### config.mk
export PLATFORM = ihp-sg13g2
export DESIGN_NAME = ele_ctrl_n
export DESIGN_NICKNAME = d
export VERILOG_FILES = /design/src/rtl/ele_ctrl_n.sv
export SDC_FILE = /design/constraint.sdc
export NUM_CORES = 1
export LEC_CHECK = 0
export BUFFER_PORTS_ARGS = -buffer_cell sg13g2_buf_2
export CORE_UTILIZATION = 47
export CTS_BUF_LIST = sg13g2_buf_8 sg13g2_buf_16
export DETAILED_ROUTE_END_ITERATION = 16
export PLACE_DENSITY = 0.77
export RECOVER_POWER = 25
export SYNTH_ARGS = -nofsm -noshare
export SYNTH_HDL_FRONTEND = slang
export SYNTH_SLANG_ARGS = --single-unit
### constraint.sdc
create_clock -name clk -period 2 [get_ports clk]
set_input_delay 0.4 -clock clk [delete_from_list [all_inputs] [get_ports clk]]
set_output_delay 0.4 -clock clk [all_outputs]
set_load 0.01 [all_outputs]
### src/rtl/ele_ctrl_n.sv
// Multi-floor elevator controller: edge-captured per-floor calls, SCAN scheduling,
// prescaled travel/door phase timing and BCD countdown for the board display.
module ele_ctrl_n #(
  parameter int N_FLOORS = 4,
  parameter int FW       = 2,
  parameter int TICK_DIV = 10,
  parameter int MOVE_T   = 30,
  parameter int DOOR_T   = 40,
  parameter int BEEP_T   = 5
) (
  input  logic                clk,
  input  logic                sysclr_n,
  input  logic                en,
  input  logic [N_FLOORS-1:0] call_req,
  input  logic                call_clr,
  output logic [N_FLOORS-1:0] led,
  output logic [FW-1:0]       floor_disp,
  output logic                state_up,
  output logic                state_down,
  output logic                state_stay,
  output logic                door_open,
  output logic [3:0]          cnt_s_disp,
  output logic [3:0]          cnt_ms_disp,
  output logic                beep_en
);

  localparam int PW = (TICK_DIV > 1) ? $clog2(TICK_DIV) : 1;
  localparam int TW = 7;

  typedef enum logic [1:0] {IDLE, MOVE_UP, MOVE_DOWN, DOOR} state_t;

  state_t              state, state_nxt;
  logic [FW-1:0]       floor_q, floor_nxt, floor_step;
  logic                dir_up, dir_up_nxt;
  logic [N_FLOORS-1:0] pending, pend_nxt, pend_clr, prev_req, rise, stop_mask;
  logic [PW-1:0]       presc;
  logic [TW-1:0]       timer, limit, remain;
  logic                running, tick, phase_done, restart, reopen;
  logic                above, below, here, beyond_up, beyond_dn;

  function automatic logic [3:0] bcd_tens(input logic [TW-1:0] v);
    bcd_tens = 4'(v / TW'(10));
  endfunction

  function automatic logic [3:0] bcd_ones(input logic [TW-1:0] v);
    bcd_ones = 4'(v % TW'(10));
  endfunction

  assign running    = en && (state != IDLE);
  assign tick       = running && (presc == PW'(TICK_DIV - 1));
  assign limit      = (state == DOOR) ? TW'(DOOR_T) : TW'(MOVE_T);
  assign phase_done = tick && (timer == limit - TW'(1));
  assign floor_step = (state == MOVE_DOWN) ? floor_q - FW'(1) : floor_q + FW'(1);
  assign here       = pending[floor_q];

  // Scheduler view of pending requests relative to the car
  always_comb begin
    above     = 1'b0;
    below     = 1'b0;
    beyond_up = 1'b0;
    beyond_dn = 1'b0;
    for (int i = 0; i < N_FLOORS; i++) begin
      if (pending[i]) begin
        if (i > int'(floor_q))     above     = 1'b1;
        if (i < int'(floor_q))     below     = 1'b1;
        if (i > int'(floor_q) + 1) beyond_up = 1'b1;
        if (i + 1 < int'(floor_q)) beyond_dn = 1'b1;
      end
    end
  end

  // A press at the floor where the car stands is absorbed (reopens the door if open)
  always_comb begin
    rise      = call_req & ~prev_req;
    stop_mask = '0;
    if (state == IDLE || state == DOOR) stop_mask[floor_q] = 1'b1;
    reopen    = (state == DOOR) && |(rise & stop_mask);
  end

  always_comb begin
    state_nxt  = state;
    floor_nxt  = floor_q;
    dir_up_nxt = dir_up;
    pend_clr   = '0;
    restart    = 1'b0;
    if (en) begin
      case (state)
        IDLE: begin
          if (here) begin
            state_nxt         = DOOR;
            pend_clr[floor_q] = 1'b1;
            restart           = 1'b1;
          end else if (above && (dir_up || !below)) begin
            state_nxt  = MOVE_UP;
            dir_up_nxt = 1'b1;
            restart    = 1'b1;
          end else if (below) begin
            state_nxt  = MOVE_DOWN;
            dir_up_nxt = 1'b0;
            restart    = 1'b1;
          end
        end
        MOVE_UP, MOVE_DOWN: begin
          if (phase_done) begin
            floor_nxt = floor_step;
            restart   = 1'b1;
            if (pending[floor_step]) begin
              state_nxt            = DOOR;
              pend_clr[floor_step] = 1'b1;
            end else if (!((state == MOVE_UP) ? beyond_up : beyond_dn)) begin
              state_nxt = IDLE;
            end
          end
        end
        DOOR: begin
          if (phase_done) state_nxt = IDLE;
        end
        default: state_nxt = IDLE;
      endcase
    end
    if (reopen) begin
      state_nxt = DOOR;
      restart   = 1'b1;
    end
  end

  always_comb begin
    pend_nxt = (pending | (rise & ~stop_mask)) & ~pend_clr;
    if (call_clr) pend_nxt = '0;
  end

  always_ff @(posedge clk or negedge sysclr_n) begin
    if (!sysclr_n) begin
      state    <= IDLE;
      floor_q  <= '0;
      dir_up   <= 1'b1;
      pending  <= '0;
      prev_req <= '0;
      presc    <= '0;
      timer    <= '0;
    end else begin
      state    <= state_nxt;
      floor_q  <= floor_nxt;
      dir_up   <= dir_up_nxt;
      pending  <= pend_nxt;
      prev_req <= call_req;
      if (restart || state_nxt == IDLE) begin
        presc <= '0;
        timer <= '0;
      end else if (running) begin
        if (tick) begin
          presc <= '0;
          timer <= timer + TW'(1);
        end else begin
          presc <= presc + PW'(1);
        end
      end
    end
  end

  assign remain      = (state == IDLE) ? '0 : limit - timer;
  assign led         = pending;
  assign floor_disp  = floor_q;
  assign state_up    = (state == MOVE_UP);
  assign state_down  = (state == MOVE_DOWN);
  assign state_stay  = (state == IDLE) || (state == DOOR);
  assign door_open   = (state == DOOR);
  assign cnt_s_disp  = bcd_tens(remain);
  assign cnt_ms_disp = bcd_ones(remain);
  assign beep_en     = (state == DOOR) && (BEEP_T != 0) &&
                       ((TW'(DOOR_T) - timer) <= TW'(BEEP_T));

endmodule

==> metrics.md, run 1 <==
| Metric | Value |
|---|---|
| Area Overhead vs Synth | `23.1%` |
| Core area | `8360 sq um` |
| TritonCTS buffer count | `5` |
| Yosys Warn Count | `1` |
| Hold WC Path Type | `flop to flop` |
| Num rows | `24` |
| Min Tclk post-route | `roughly 2.3 ns` |
| Pwr Total | `0.00170 W` |
| Max Cap Violations | `0` |
| Maximum clock frequency | `443 MHz` |
| Iteration-0 DRC Markers | `~190` |
| Fin. max-slew vios | `0` |
| Initial Util | `48.3%` |
| Max VDD drop | `around 4.6 mV` |
| Ant diodes | `0` |
| Clock Sinks | `24` |
| Largest net degree at the start of global routing | `9` |
| Pins over their fanout limit | `0` |
| Mapped Cells | `around 320` |
| Commonest non-fill, non-tap cell in the layout | `buf_1` |
| Initial antenna violation count | `0` |
| RD Place Congestion | `0.567` |
| Pwr dens | `343 nW/um^2` |
| Top cells by area, synth | `dfrbpq_1 29%, nor2_1 7.5%, o21ai_1 7.4%, a21oi_1 7.0%, xnor2_1 5.4%` |
| Share of the synthesized area in the top cell type | `29.1%` |
| PortBufs | `26` |
| Ports | `27` |
| RSZ-0062 raised after global routing | `true` |
| Final setup vio count | `5` |
| Static Leak | `about 240 nW` |
| Routed len/inst | `21.0 microns` |
| WL final | `8990 microns` |
| Worst setup path category | `flop to output port` |
| Slew headroom | `between 80% and 90%` |
| H-tree level count | `2` |
| # nets final | `434` |
| Worst Tran Pin Value | `0.265 ns` |
| Die width | `128 microns` |
| Most frequent cells in the layout | `85 x buf_1, 41 x nor2_1, 33 x o21ai_1` |
| Drt via density | `around 6.2` |
| Tap cells | `0` |
| Clock-pin slew on the worst setup and hold paths | `around 0.030 ns` |
| Worst endpoint required time | `1.60 ns` |
| Remaining global-route overflow | `0` |
| Via count | `2654` |
| Period utilisation layout | `113%` |
| Seq cells post-synth | `24` |
| Total GRT Usage | `7.82%` |
| Final hold slack | `0.320 ns` |
| CP Capture Type | `output port` |
| Status | `complete, but fails checks` |
| Sequential area share after synthesis | `29.1%` |
| Cell variety after synth | `35` |
| Share of cells above drive strength 1 | `12.9%` |
| Fin. Hold Viols | `0` |
| Worst-path fanout max | `4` |
| Violated checks | `negative setup slack` |
| CP Launch Type | `flop` |
| Die Height | `about 130 microns` |
| HPWL after DPL | `7120 microns` |
| Final WS setup | `-0.256 ns` |
| First-pass detailed-route iteration total | `4` |
| Cell taking the most area after synthesis | `dfrbpq_1` |
| Arr. time, crit path | `1.86 ns` |
| Clk Latency, worst-skew pair | `0.14 ns` |
| Residual DRC | `0` |
| Root buffer cell | `buf_8` |
| Vias in the first global route | `2581` |
| CTS max path bufs | `2` |
| CTS Hold Bufs | `0` |
| CTS tree | `built` |
| Post-Synthesis Cell Area | `4040 sq um` |
| Die area | `16300 sq um` |
| Clk_skew | `0.00422 ns` |
| Global-route wire length before repair | `14900 microns` |
| Synth Flop Type | `dfrbpq_1` |
| Syn_area_per_cell | `approximately 13 sq um` |
| Post-DRT Antenna Nets | `0` |
| Post-synth net total | `about 330` |
==> final timing paths <==
path                                from             end  slack (ns)  depth (start not counted)
worst max register to register  state[1]        timer[4]        0.09                         12
worst max-delay path            state[0]  cnt_ms_disp[2]       -0.26                         11
max in group asynchronous       sysclr_n        timer[3]        1.18                          2
worst min-delay path              dir_up          dir_up        0.32                          2
worst min register to register    dir_up          dir_up        0.32                          2
min in group asynchronous       sysclr_n        state[1]        0.53                          1
==> worst max-delay path, cell delays in order (launching register included) <==
cell      delay, ns
dfrbpq_2       0.20
a22oi_1        0.11
nand3b_1       0.13
a21o_1         0.15
a22oi_1        0.10
a221oi_1       0.26
or4_1          0.16
nand3_1        0.17
nor2_1         0.17
o21ai_1        0.10
and2_1         0.08
buf_2          0.08
==> flip-flops by register name, indices dropped and copies added, names as in the netlist <==
register    flops
floor_disp      2
prev_req        4
presc           4
dir_up          1
state           2
timer           7
led             4
==> where the power goes <==
part           switching [W]  internal [W]
clock               0.000124      0.000189
combinational       0.000335      0.000260
sequential         0.0000518      0.000745
==> stage by stage <==
| step | utilization (%) | std cells | worst slack (ns) | setup TNS (ns) | area, sq um |
|---|---|---|---|---|---|
| floorplan | - | 318 | 0.00836 | 0 | 4050 |
| global placement | 56.1 | 405 | -0.0744 | -0.173 | 4690 |
| detailed placement | 56.1 | 405 | -0.0904 | -0.295 | 4690 |
| CTS | 59.1 | 424 | -0.186 | -0.867 | 4940 |
| global route | 59.5 | 427 | -0.436 | -2.16 | 4970 |
| finish | 59.5 | 427 | -0.256 | -1.15 | 4970 |
==> layout make-up <==
class / count / area [sq um]
Inverter: 16 / 94.3
Fill cell: 475 / 3390
Multi-Input combinational cell: 261 / 2620
Clock inverter: 3 / 16.3
Clock buffer: 5 / 118
Timing Repair Buffer: 118 / 942
Sequential cell: 24 / 1180
==> Yosys cell counts (all sizes together) (11+ instances only) <==
master  instances
buf            17
o21ai          33
nor2           42
inv            16
nor3           14
a22oi          11
nand2          25
dfrbpq         24
and2           13
a21oi          32
nand2b         13
xnor2          15
==> logic make-up (layout without fill, tap and decap cells) <==
logic type                after synthesis  after routing  synth area share (%)
DFF                                    24             24                  29.1
xor gates and xnor gates               19             19                  6.83
AOI/OAI and AO/OA                      80             80                  19.0
and+or+nand+nor                       158            158                  35.3
muxes                                   4              4                  3.28
buffers and inverters                  33            142                  6.51
==> per-layer routing <==
metal / global-route usage [%] / vias up / wire (microns)
Metal1: - / 1345 / -
Metal2: 20.5 / 1208 / 4710
Metal3: 11.5 / 101 / 3760
Metal4: 0.442 / 0 / 518
Metal5: 0 / - / 0
==> repair_timing <==
item / CTS / global route
pin swaps: 11 / 4
setup endpoints to repair: 15 / 20
setup buffers: 11 / 3
resized for setup: 8 / 7
Power figures use the tool's default switching activity.
==> run 2: changes to the inputs <==
--- a/config.mk
+++ b/config.mk
@@ -5,11 +5,12 @@
 export SDC_FILE = /design/constraint.sdc
 export NUM_CORES = 1
 export LEC_CHECK = 0
+export ABC_AREA = 1
 export BUFFER_PORTS_ARGS = -buffer_cell sg13g2_buf_2
 export CORE_UTILIZATION = 47
 export CTS_BUF_LIST = sg13g2_buf_8 sg13g2_buf_16
 export DETAILED_ROUTE_END_ITERATION = 16
-export PLACE_DENSITY = 0.77
+export PLACE_DENSITY = 0.78
 export RECOVER_POWER = 25
 export SYNTH_ARGS = -nofsm -noshare
 export SYNTH_HDL_FRONTEND = slang
==> run 2 against run 1 <==
Against the previous run:
- the run still ends with negative setup slack unresolved
- power grew 43%
- core utilization grew 2.8 points
- global-route usage shrank 0.67 points
- largest cell class unchanged
==> metrics.md, run 2 <==
| Metric | Value |
|---|---|
| CP Capture Type | `output port` |
| Worst setup path category | `flop to output port` |
| Min Tclk post-route | `2.45 ns (+0.197 ns)` |
| Die width | `122 microns (-4.8%)` |
| CP dominant cell by count | `nand2_2` |
| Top cells by area, synth | `dfrbpq_1 33%, nand2_1 12%, nor2_1 8.0%, a21oi_1 6.4%, nand2_2 5.9%` |
| Violated checks | `negative setup slack` |
| CTS Hold Bufs | `0 (unchanged)` |
| HPWL after DPL | `5680 microns (-20%)` |
| Static Leak | `188 nW (-20%)` |
| Max VDD drop | `6.20 mV (+35%)` |
| Clock-pin slew on the worst setup and hold paths | `0.03 ns (about the same)` |
| Final setup vio count | `5 (unchanged)` |
| Sequential area share after synthesis | `33.4% (+4.3 points)` |
| CP Cell Sequence | `nand2_2, xnor2_1, nand2_2, nand2_2, nand2_2, nand3_1, nand2b_2, buf_1, buf_1, buf_1, nand2_2, nand2_2, nand2_1, nand2_2, nand3_1, nand2_2, nand2_2, nand2_2, nand2_2, nand2_2, nand2_2, nand2_2, buf_2` |
| Hold WC Path Type | `flop to flop` |
| Seq cells post-synth | `24 (unchanged)` |
| Vias in the first global route | `2217 (-14%)` |
| Most frequent cells in the layout | `77 x buf_1, 50 x nand2_1, 38 x nor2_1` |
| Wl on Metal2 | `4060 microns (-14%)` |
| Post-DP Area | `4150 sq um (-12%)` |
| Largest net degree at the start of global routing | `9 (unchanged)` |
| Final TNS setup | `-1.86 ns (-0.715 ns)` |
| Root buffer cell | `buf_8` |
| PortBufs | `26 (unchanged)` |
| Final WS setup | `-0.452 ns (-0.197 ns)` |
| CTS max path bufs | `2 (unchanged)` |
| RSZ-0062 raised after global routing | `true` |
| Maximum clock frequency | `408 MHz (-8.0%)` |
| RR Startpoint | `state[1]` |
| RD Place Congestion | `0.461 (-19%)` |
| Area Overhead vs Synth | `26.4%` |
| Routed len/inst | `18.0 microns (-15%)` |
| Initial Util | `49.3% (+0.93 points)` |
| Num rows | `22 (-8.3%)` |
| Fin. max-slew vios | `0 (unchanged)` |
| Slew headroom | `88.6% (-0.79 points)` |
| Clk Latency, worst-skew pair | `0.15 ns (about the same)` |
| Metal4 WL | `301 microns (-42%)` |
| Post-Synthesis Cell Area | `3520 sq um (-13%)` |
| Status | `complete, but fails checks` |
| Pins over their fanout limit | `0 (unchanged)` |
| Commonest non-fill, non-tap cell in the layout | `buf_1` |
| Placed cells | `380 (-6.2%)` |
| Final Cell Area | `4450 sq um (-11%)` |
| Post-DRT Antenna Nets | `0 (unchanged)` |
| CP Launch Type | `flop` |
| Tap cells | `0 (unchanged)` |
| Share of the synthesized area in the top cell type | `33.4% (+4.3 points)` |
| CP peak stage delay | `0.19 ns (-0.07 ns)` |
| Worst slack, placed | `-0.245 ns (-0.154 ns)` |
| Pwr dens | `547 nW/um^2 (+60%)` |
| Clk_skew | `0.00569 ns (+0.00147 ns)` |
| Fin. Hold Viols | `0 (unchanged)` |
| Cell taking the most area after synthesis | `dfrbpq_1` |
| Mapped Cells | `299 (-6.0%)` |
| Crit-path slowest cell | `dfrbpq_2` |
| H-tree level count | `2 (unchanged)` |
| First-pass detailed-route iteration total | `4 (unchanged)` |
| Yosys Warn Count | `1 (unchanged)` |
| Initial antenna violation count | `0 (unchanged)` |
| Metal3 routed WL | `2950 microns (-22%)` |
| Syn_area_per_cell | `11.8 sq um (-7.4%)` |
| # nets final | `414 (-4.6%)` |
| Core area | `7150 sq um (-15%)` |
| Iteration-0 DRC Markers | `155 (-17%)` |
| Count leader, synth | `nand2_1` |
| Period utilisation layout | `123% (+9.8 points)` |
| Largest Register | `timer` |
| Max reg flops | `7 (unchanged)` |
| Max Cap Violations | `0 (unchanged)` |
| Synth cell count leaders | `59 x nand2_1, 39 x nor2_1, 35 x inv_1, 25 x a21oi_1, 24 x dfrbpq_1` |
| Synth Flop Type | `dfrbpq_1` |
| TritonCTS buffer count | `5 (unchanged)` |
| Via count | `2252 (-15%)` |
| CTS tree | `built` |
| Ports | `27 (unchanged)` |
| Die area | `14800 sq um (-9.4%)` |
| Ant diodes | `0 (unchanged)` |
| Share of cells above drive strength 1 | `19.7% (+6.8 points)` |
| Clock Sinks | `24 (unchanged)` |
| Drt via density | `5.53 (-11%)` |
| Total GRT Usage | `7.15% (-0.67 points)` |
| Crit path launch | `state[1]` |
| Post-synth net total | `307 (-5.8%)` |
| Worst-path fanout max | `8 (+4)` |
| Residual DRC | `0 (unchanged)` |
| Worst Tran Pin Value | `0.285 ns (+0.0198 ns)` |
| Global-route wire length before repair | `12200 microns (-18%)` |
| Die Height | `122 microns (-4.8%)` |
| Worst endpoint required time | `1.60 ns (about the same)` |
| Pwr Total | `0.00243 W (+43%)` |
| Worst Hold Launch | `dir_up` |
| Remaining global-route overflow | `0 (unchanged)` |
| Final non-filler cell total | `407 (-4.7%)` |
| WL final | `7320 microns (-19%)` |
| Arr. time, crit path | `2.05 ns (+0.19 ns)` |
| Cell variety after synth | `27 (-23%)` |
-- run 2: cell types whose count changed in the layout (fill, tap and decap cells not counted), sizes merged, moves of 10 or more --
| cell | previous run | this run |
|---|---|---|
| nand3 | 9 | 19 |
| and2 | 13 | 2 |
| nand2 | 25 | 78 |
| a22oi | 11 | 1 |
| o21ai | 33 | 12 |
| inv | 19 | 44 |
| buf | 123 | 107 |
-- run 2: area by class of cell --
| cell class | instances | area, sq um |
|---|---|---|
| Sequential cell | 24 | 1180 |
| Clock inverter | 3 | 16.3 |
| Fill cell | 405 | 2690 |
| Inverter | 41 | 238 |
| Multi-Input combinational cell | 232 | 2110 |
| Clock buffer | 5 | 118 |
| Timing Repair Buffer | 102 | 786 |
-- run 2: logic make-up after synthesis --
| kind of cell | share of synthesized area [%] |
|---|---|
| DFF | 33.4 |
| buffers and inverters | 7.99 |
| AOI/OAI and AO/OA | 11.1 |
| and+or+nand+nor | 44.2 |
| xor gates and xnor gates | 3.30 |
-- run 2: worst paths after layout --
check / endpoint / slack [ns] / cells past startpoint
max: cnt_ms_disp[2] / -0.45 / 23
min reg2reg: dir_up / 0.31 / 2
max reg2reg: timer[0] / 0.01 / 17
max in group asynchronous: timer[0] / 0.95 / 3
min in group asynchronous: timer[3] / 0.52 / 1
min: dir_up / 0.31 / 2
-- run 2: metal layers --
metal	GRT usage, %	share of wire [%]	vias up
Metal1	-	-	1199
Metal2	18.7	56	988
Metal3	10.7	40	65
Metal4	0.161	4.1	0
Metal5	0	0	-
-- run 2: metrics by stage --
step	util, %	hold slack [ns]
2_1_floorplan	-	0.282
3_3_place_gp	58.0	0.292
3_5_place_dp	58.0	0.299
4_1_cts	62.2	0.311
5_1_grt	62.3	0.338
6_report	62.3	0.305
-- run 2: worst max-delay path: cells and delay by family, from the launching register on --
family / cells / cell delay (ns)
buf+inv: 4 / 0.30
simple gates: 18 / 1.28
xor+xnor: 1 / 0.15
flops: 1 / 0.19
-- run 2: what timing repair did --
action | 4_1_cts | 5_1_grt
resized for setup | 6 | 6
endpoints found under the hold margin | 0 | 0
setup buffers | 19 | 1
pin swaps | 13 | 9
setup endpoints to repair | 5 | 17
-- run 2: power by group --
part	switching, W	total, W	internal, W
sequential	0.0000185	0.000724	0.000705
clock	0.000126	0.000315	0.000189
combinational	0.000800	0.00140	0.000596
==> run 3: changes to the inputs <==
--- a/config.mk
+++ b/config.mk
@@ -9,8 +9,9 @@
 export BUFFER_PORTS_ARGS = -buffer_cell sg13g2_buf_2
 export CORE_UTILIZATION = 47
 export CTS_BUF_LIST = sg13g2_buf_8 sg13g2_buf_16
+export CTS_CLUSTER_DIAMETER = 80
 export DETAILED_ROUTE_END_ITERATION = 16
-export PLACE_DENSITY = 0.78
+export PLACE_DENSITY = 0.75
 export RECOVER_POWER = 25
 export SYNTH_ARGS = -nofsm -noshare
 export SYNTH_HDL_FRONTEND = slang
==> constraint.sdc (replaced) <==
create_clock -name clk -period 2.3 [get_ports clk]
set_input_delay 0.46 -clock clk [delete_from_list [all_inputs] [get_ports clk]]
set_output_delay 0.46 -clock clk [all_outputs]
set_load 0.01 [all_outputs]
==> run 3 against run 2 <==
Against the previous run:
- the run still ends with negative setup slack unresolved
- clock power is 17% lower
- via count decreased by 4.3%
- non-clock buffer count decreased by 21
- sequential cell count is the same
- clock skew down 0.0018 ns
- critical path depth is the same
- global-route usage is 0.69 points lower
- routed wire length down 3.2%
- sequential power decreased by 13%
- combinational power down 14%
==> metrics.md, run 3 (synthesized netlist as in run 2, its figures left out) <==
| Metric | Value |
|---|---|
| First-pass detailed-route iteration total | `4 (unchanged)` |
| TritonCTS buffer count | `5 (unchanged)` |
| Core area | `7150 sq um (unchanged)` |
| Remaining global-route overflow | `0 (unchanged)` |
| Ports | `27 (unchanged)` |
| Worst R2R End | `presc[3]` |
| Largest net degree at the start of global routing | `9 (unchanged)` |
| Initial Util | `49.3% (unchanged)` |
| Slew headroom | `90.6% (+1.9 points)` |
| Worst Hold Launch | `dir_up` |
| Pins over their fanout limit | `0 (unchanged)` |
| Largest Register | `timer` |
| CP peak stage delay | `0.21 ns (+0.02 ns)` |
| Drt via density | `5.63 (+1.7%)` |
| Violated checks | `negative setup slack` |
| Min Tclk post-route | `2.51 ns` |
| Worst endpoint required time | `1.84 ns (+0.24 ns)` |
| WL final | `7080 microns (-3.2%)` |
| Most frequent cells in the layout | `53 x buf_1, 47 x nand2_1, 38 x nor2_1` |
| Commonest non-fill, non-tap cell in the layout | `buf_1` |
| Post-DP Area | `3870 sq um (-6.7%)` |
| CP Capture Type | `output port` |
| CP dominant cell by count | `nand2_2` |
| Max reg flops | `7 (unchanged)` |
| Register-to-register setup slack | `0.20 ns (+0.19 ns)` |
| PortBufs | `26 (unchanged)` |
| Pwr Total | `0.00210 W (-14%)` |
| Clk Latency, worst-skew pair | `0.14 ns (about the same)` |
| Clk_skew | `0.00390 ns (-0.00179 ns)` |
| Pwr dens | `486 nW/um^2 (-11%)` |
| Status | `complete, but fails checks` |
| Global-route wire length before repair | `10900 microns (-10%)` |
| H-tree level count | `2 (unchanged)` |
| CP Cell Sequence | `nand2_2, buf_8, xnor2_1, buf_1, buf_1, buf_1, buf_1, buf_1, buf_1, buf_1, buf_1, o21ai_1, nand2_2, nand2_2, nand3_1, nand2_2, nand2_2, nand2_2, nand2_2, nand2_2, nand2_2, nand2_2, buf_2` |
| Final WS setup | `-0.214 ns (+0.238 ns)` |
| Fin. Hold Viols | `0 (unchanged)` |
| RD Place Congestion | `0.483 (+4.7%)` |
| CP Launch Type | `flop` |
| Worst Tran Pin Value | `0.237 ns (-0.0484 ns)` |
| Post-DRT Antenna Nets | `0 (unchanged)` |
| Top delay family on crit path | `buffers and inverters` |
| Vias in the first global route | `2022 (-8.8%)` |
| Worst setup path category | `flop to output port` |
| Die width | `122 microns (unchanged)` |
| Share of cells above drive strength 1 | `22.7% (+3.1 points)` |
| Area Overhead vs Synth | `22.6%` |
| Die Height | `122 microns (unchanged)` |
| Period utilisation layout | `109%` |
| Total GRT Usage | `6.46% (-0.69 points)` |
| Crit-path slowest cell | `o21ai_1` |
| Iteration-0 DRC Markers | `131 (-15%)` |
| Via count | `2155 (-4.3%)` |
| RR Startpoint | `state[1]` |
| Routed len/inst | `18.5 microns (+2.8%)` |
| Max VDD drop | `4.94 mV (-20%)` |
| RSZ-0062 raised after global routing | `true` |
| # nets final | `393 (-5.1%)` |
| Num rows | `22 (unchanged)` |
| Clock Sinks | `24 (unchanged)` |
| Initial antenna violation count | `0 (unchanged)` |
| CTS tree | `built` |
| Max Cap Violations | `0 (unchanged)` |
| Tap cells | `0 (unchanged)` |
| Static Leak | `194 nW (+3.0%)` |
| Final setup vio count | `5 (unchanged)` |
| Arr. time, crit path | `2.05 ns (about the same)` |
| Residual DRC | `0 (unchanged)` |
| Post-layout util | `60.4% (-1.9 points)` |
| CTS max path bufs | `2 (unchanged)` |
| Maximum clock frequency | `398 MHz` |
| HPWL after DPL | `5210 microns (-8.2%)` |
| Root buffer cell | `buf_8` |
| Hold WC Path Type | `flop to flop` |
| Clock-pin slew on the worst setup and hold paths | `0.03 ns (about the same)` |
| Hold path depth | `2 (unchanged)` |
| Worst-path fanout max | `7 (-1)` |
| Die area | `14800 sq um (unchanged)` |
| CP Buf/Inv Count | `10 (+6)` |
| Fin. max-slew vios | `0 (unchanged)` |
| Hold endpoint | `dir_up` |
| Ant diodes | `0 (unchanged)` |
| Final TNS setup | `-0.938 ns (+0.923 ns)` |
| Final Cell Area | `4320 sq um (-3.0%)` |
| Worst r2r path cells | `19 (+2)` |
## run 3: area by class of cell
class	instances	area [sq um]
clock buffers	5	118
multi-input cells	232	2130
repair buffers	81	653
fillers	420	2830
flip-flops and latches	24	1180
inverters	41	240
## run 3: worst max-delay path by stage
stage	cells past startpoint	end	startpoint
final	23	cnt_ms_disp[2]	state[1]
after global routing	26	cnt_ms_disp[1]	state[1]
after CTS	24	cnt_ms_disp[2]	state[0]
after detailed placement	25	cnt_ms_disp[2]	state[1]
after global placement	26	cnt_ms_disp[2]	state[1]
after floorplan	26	cnt_ms_disp[2]	state[1]
## run 3: what timing repair did
| action | 4_1_cts | 5_1_grt |
|---|---|---|
| resized for setup | 10 | 19 |
| hold buffers | 0 | 0 |
| setup buffers | 26 | 11 |
| setup endpoints to repair | 4 | 14 |
| pin swaps | 9 | 9 |
## run 3: worst reg2reg max path: stages, from the launching register on
cell,delay [ns]
dfrbpq_2,0.19
buf_1,0.07
buf_1,0.11
nor2_2,0.06
buf_1,0.13
nor2_1,0.12
nand2_2,0.10
inv_2,0.06
nand4_1,0.16
o21ai_1,0.13
nand2_1,0.06
nand3_1,0.04
nand3_1,0.08
o21ai_1,0.14
nand4_1,0.14
buf_1,0.11
nand3b_1,0.07
nand2_1,0.08
o21ai_1,0.10
a21oi_1,0.05
## run 3: layer usage
metal	GRT usage [%]	wire (microns)
Metal5	0	0
Metal4	0.514	347
Metal3	9.82	2880
Metal2	16.3	3850
## run 3: metrics by stage
step                setup slack, ns  cells  hold WS (ns)
finish                       -0.214    383         0.309
global route                 -0.340    383         0.341
CTS                          -0.121    374         0.313
detailed placement          0.00611    343         0.303
global placement             0.0717    343         0.292
floorplan                     0.113    299         0.282
## run 3: power breakdown
group | total [W] | switching, W | internal [W]
clock | 0.000262 | 0.000102 | 0.000160
combinational | 0.00121 | 0.000686 | 0.000521
sequential | 0.000630 | 0.0000170 | 0.000613
total | 0.00210 | 0.000805 | 0.00130
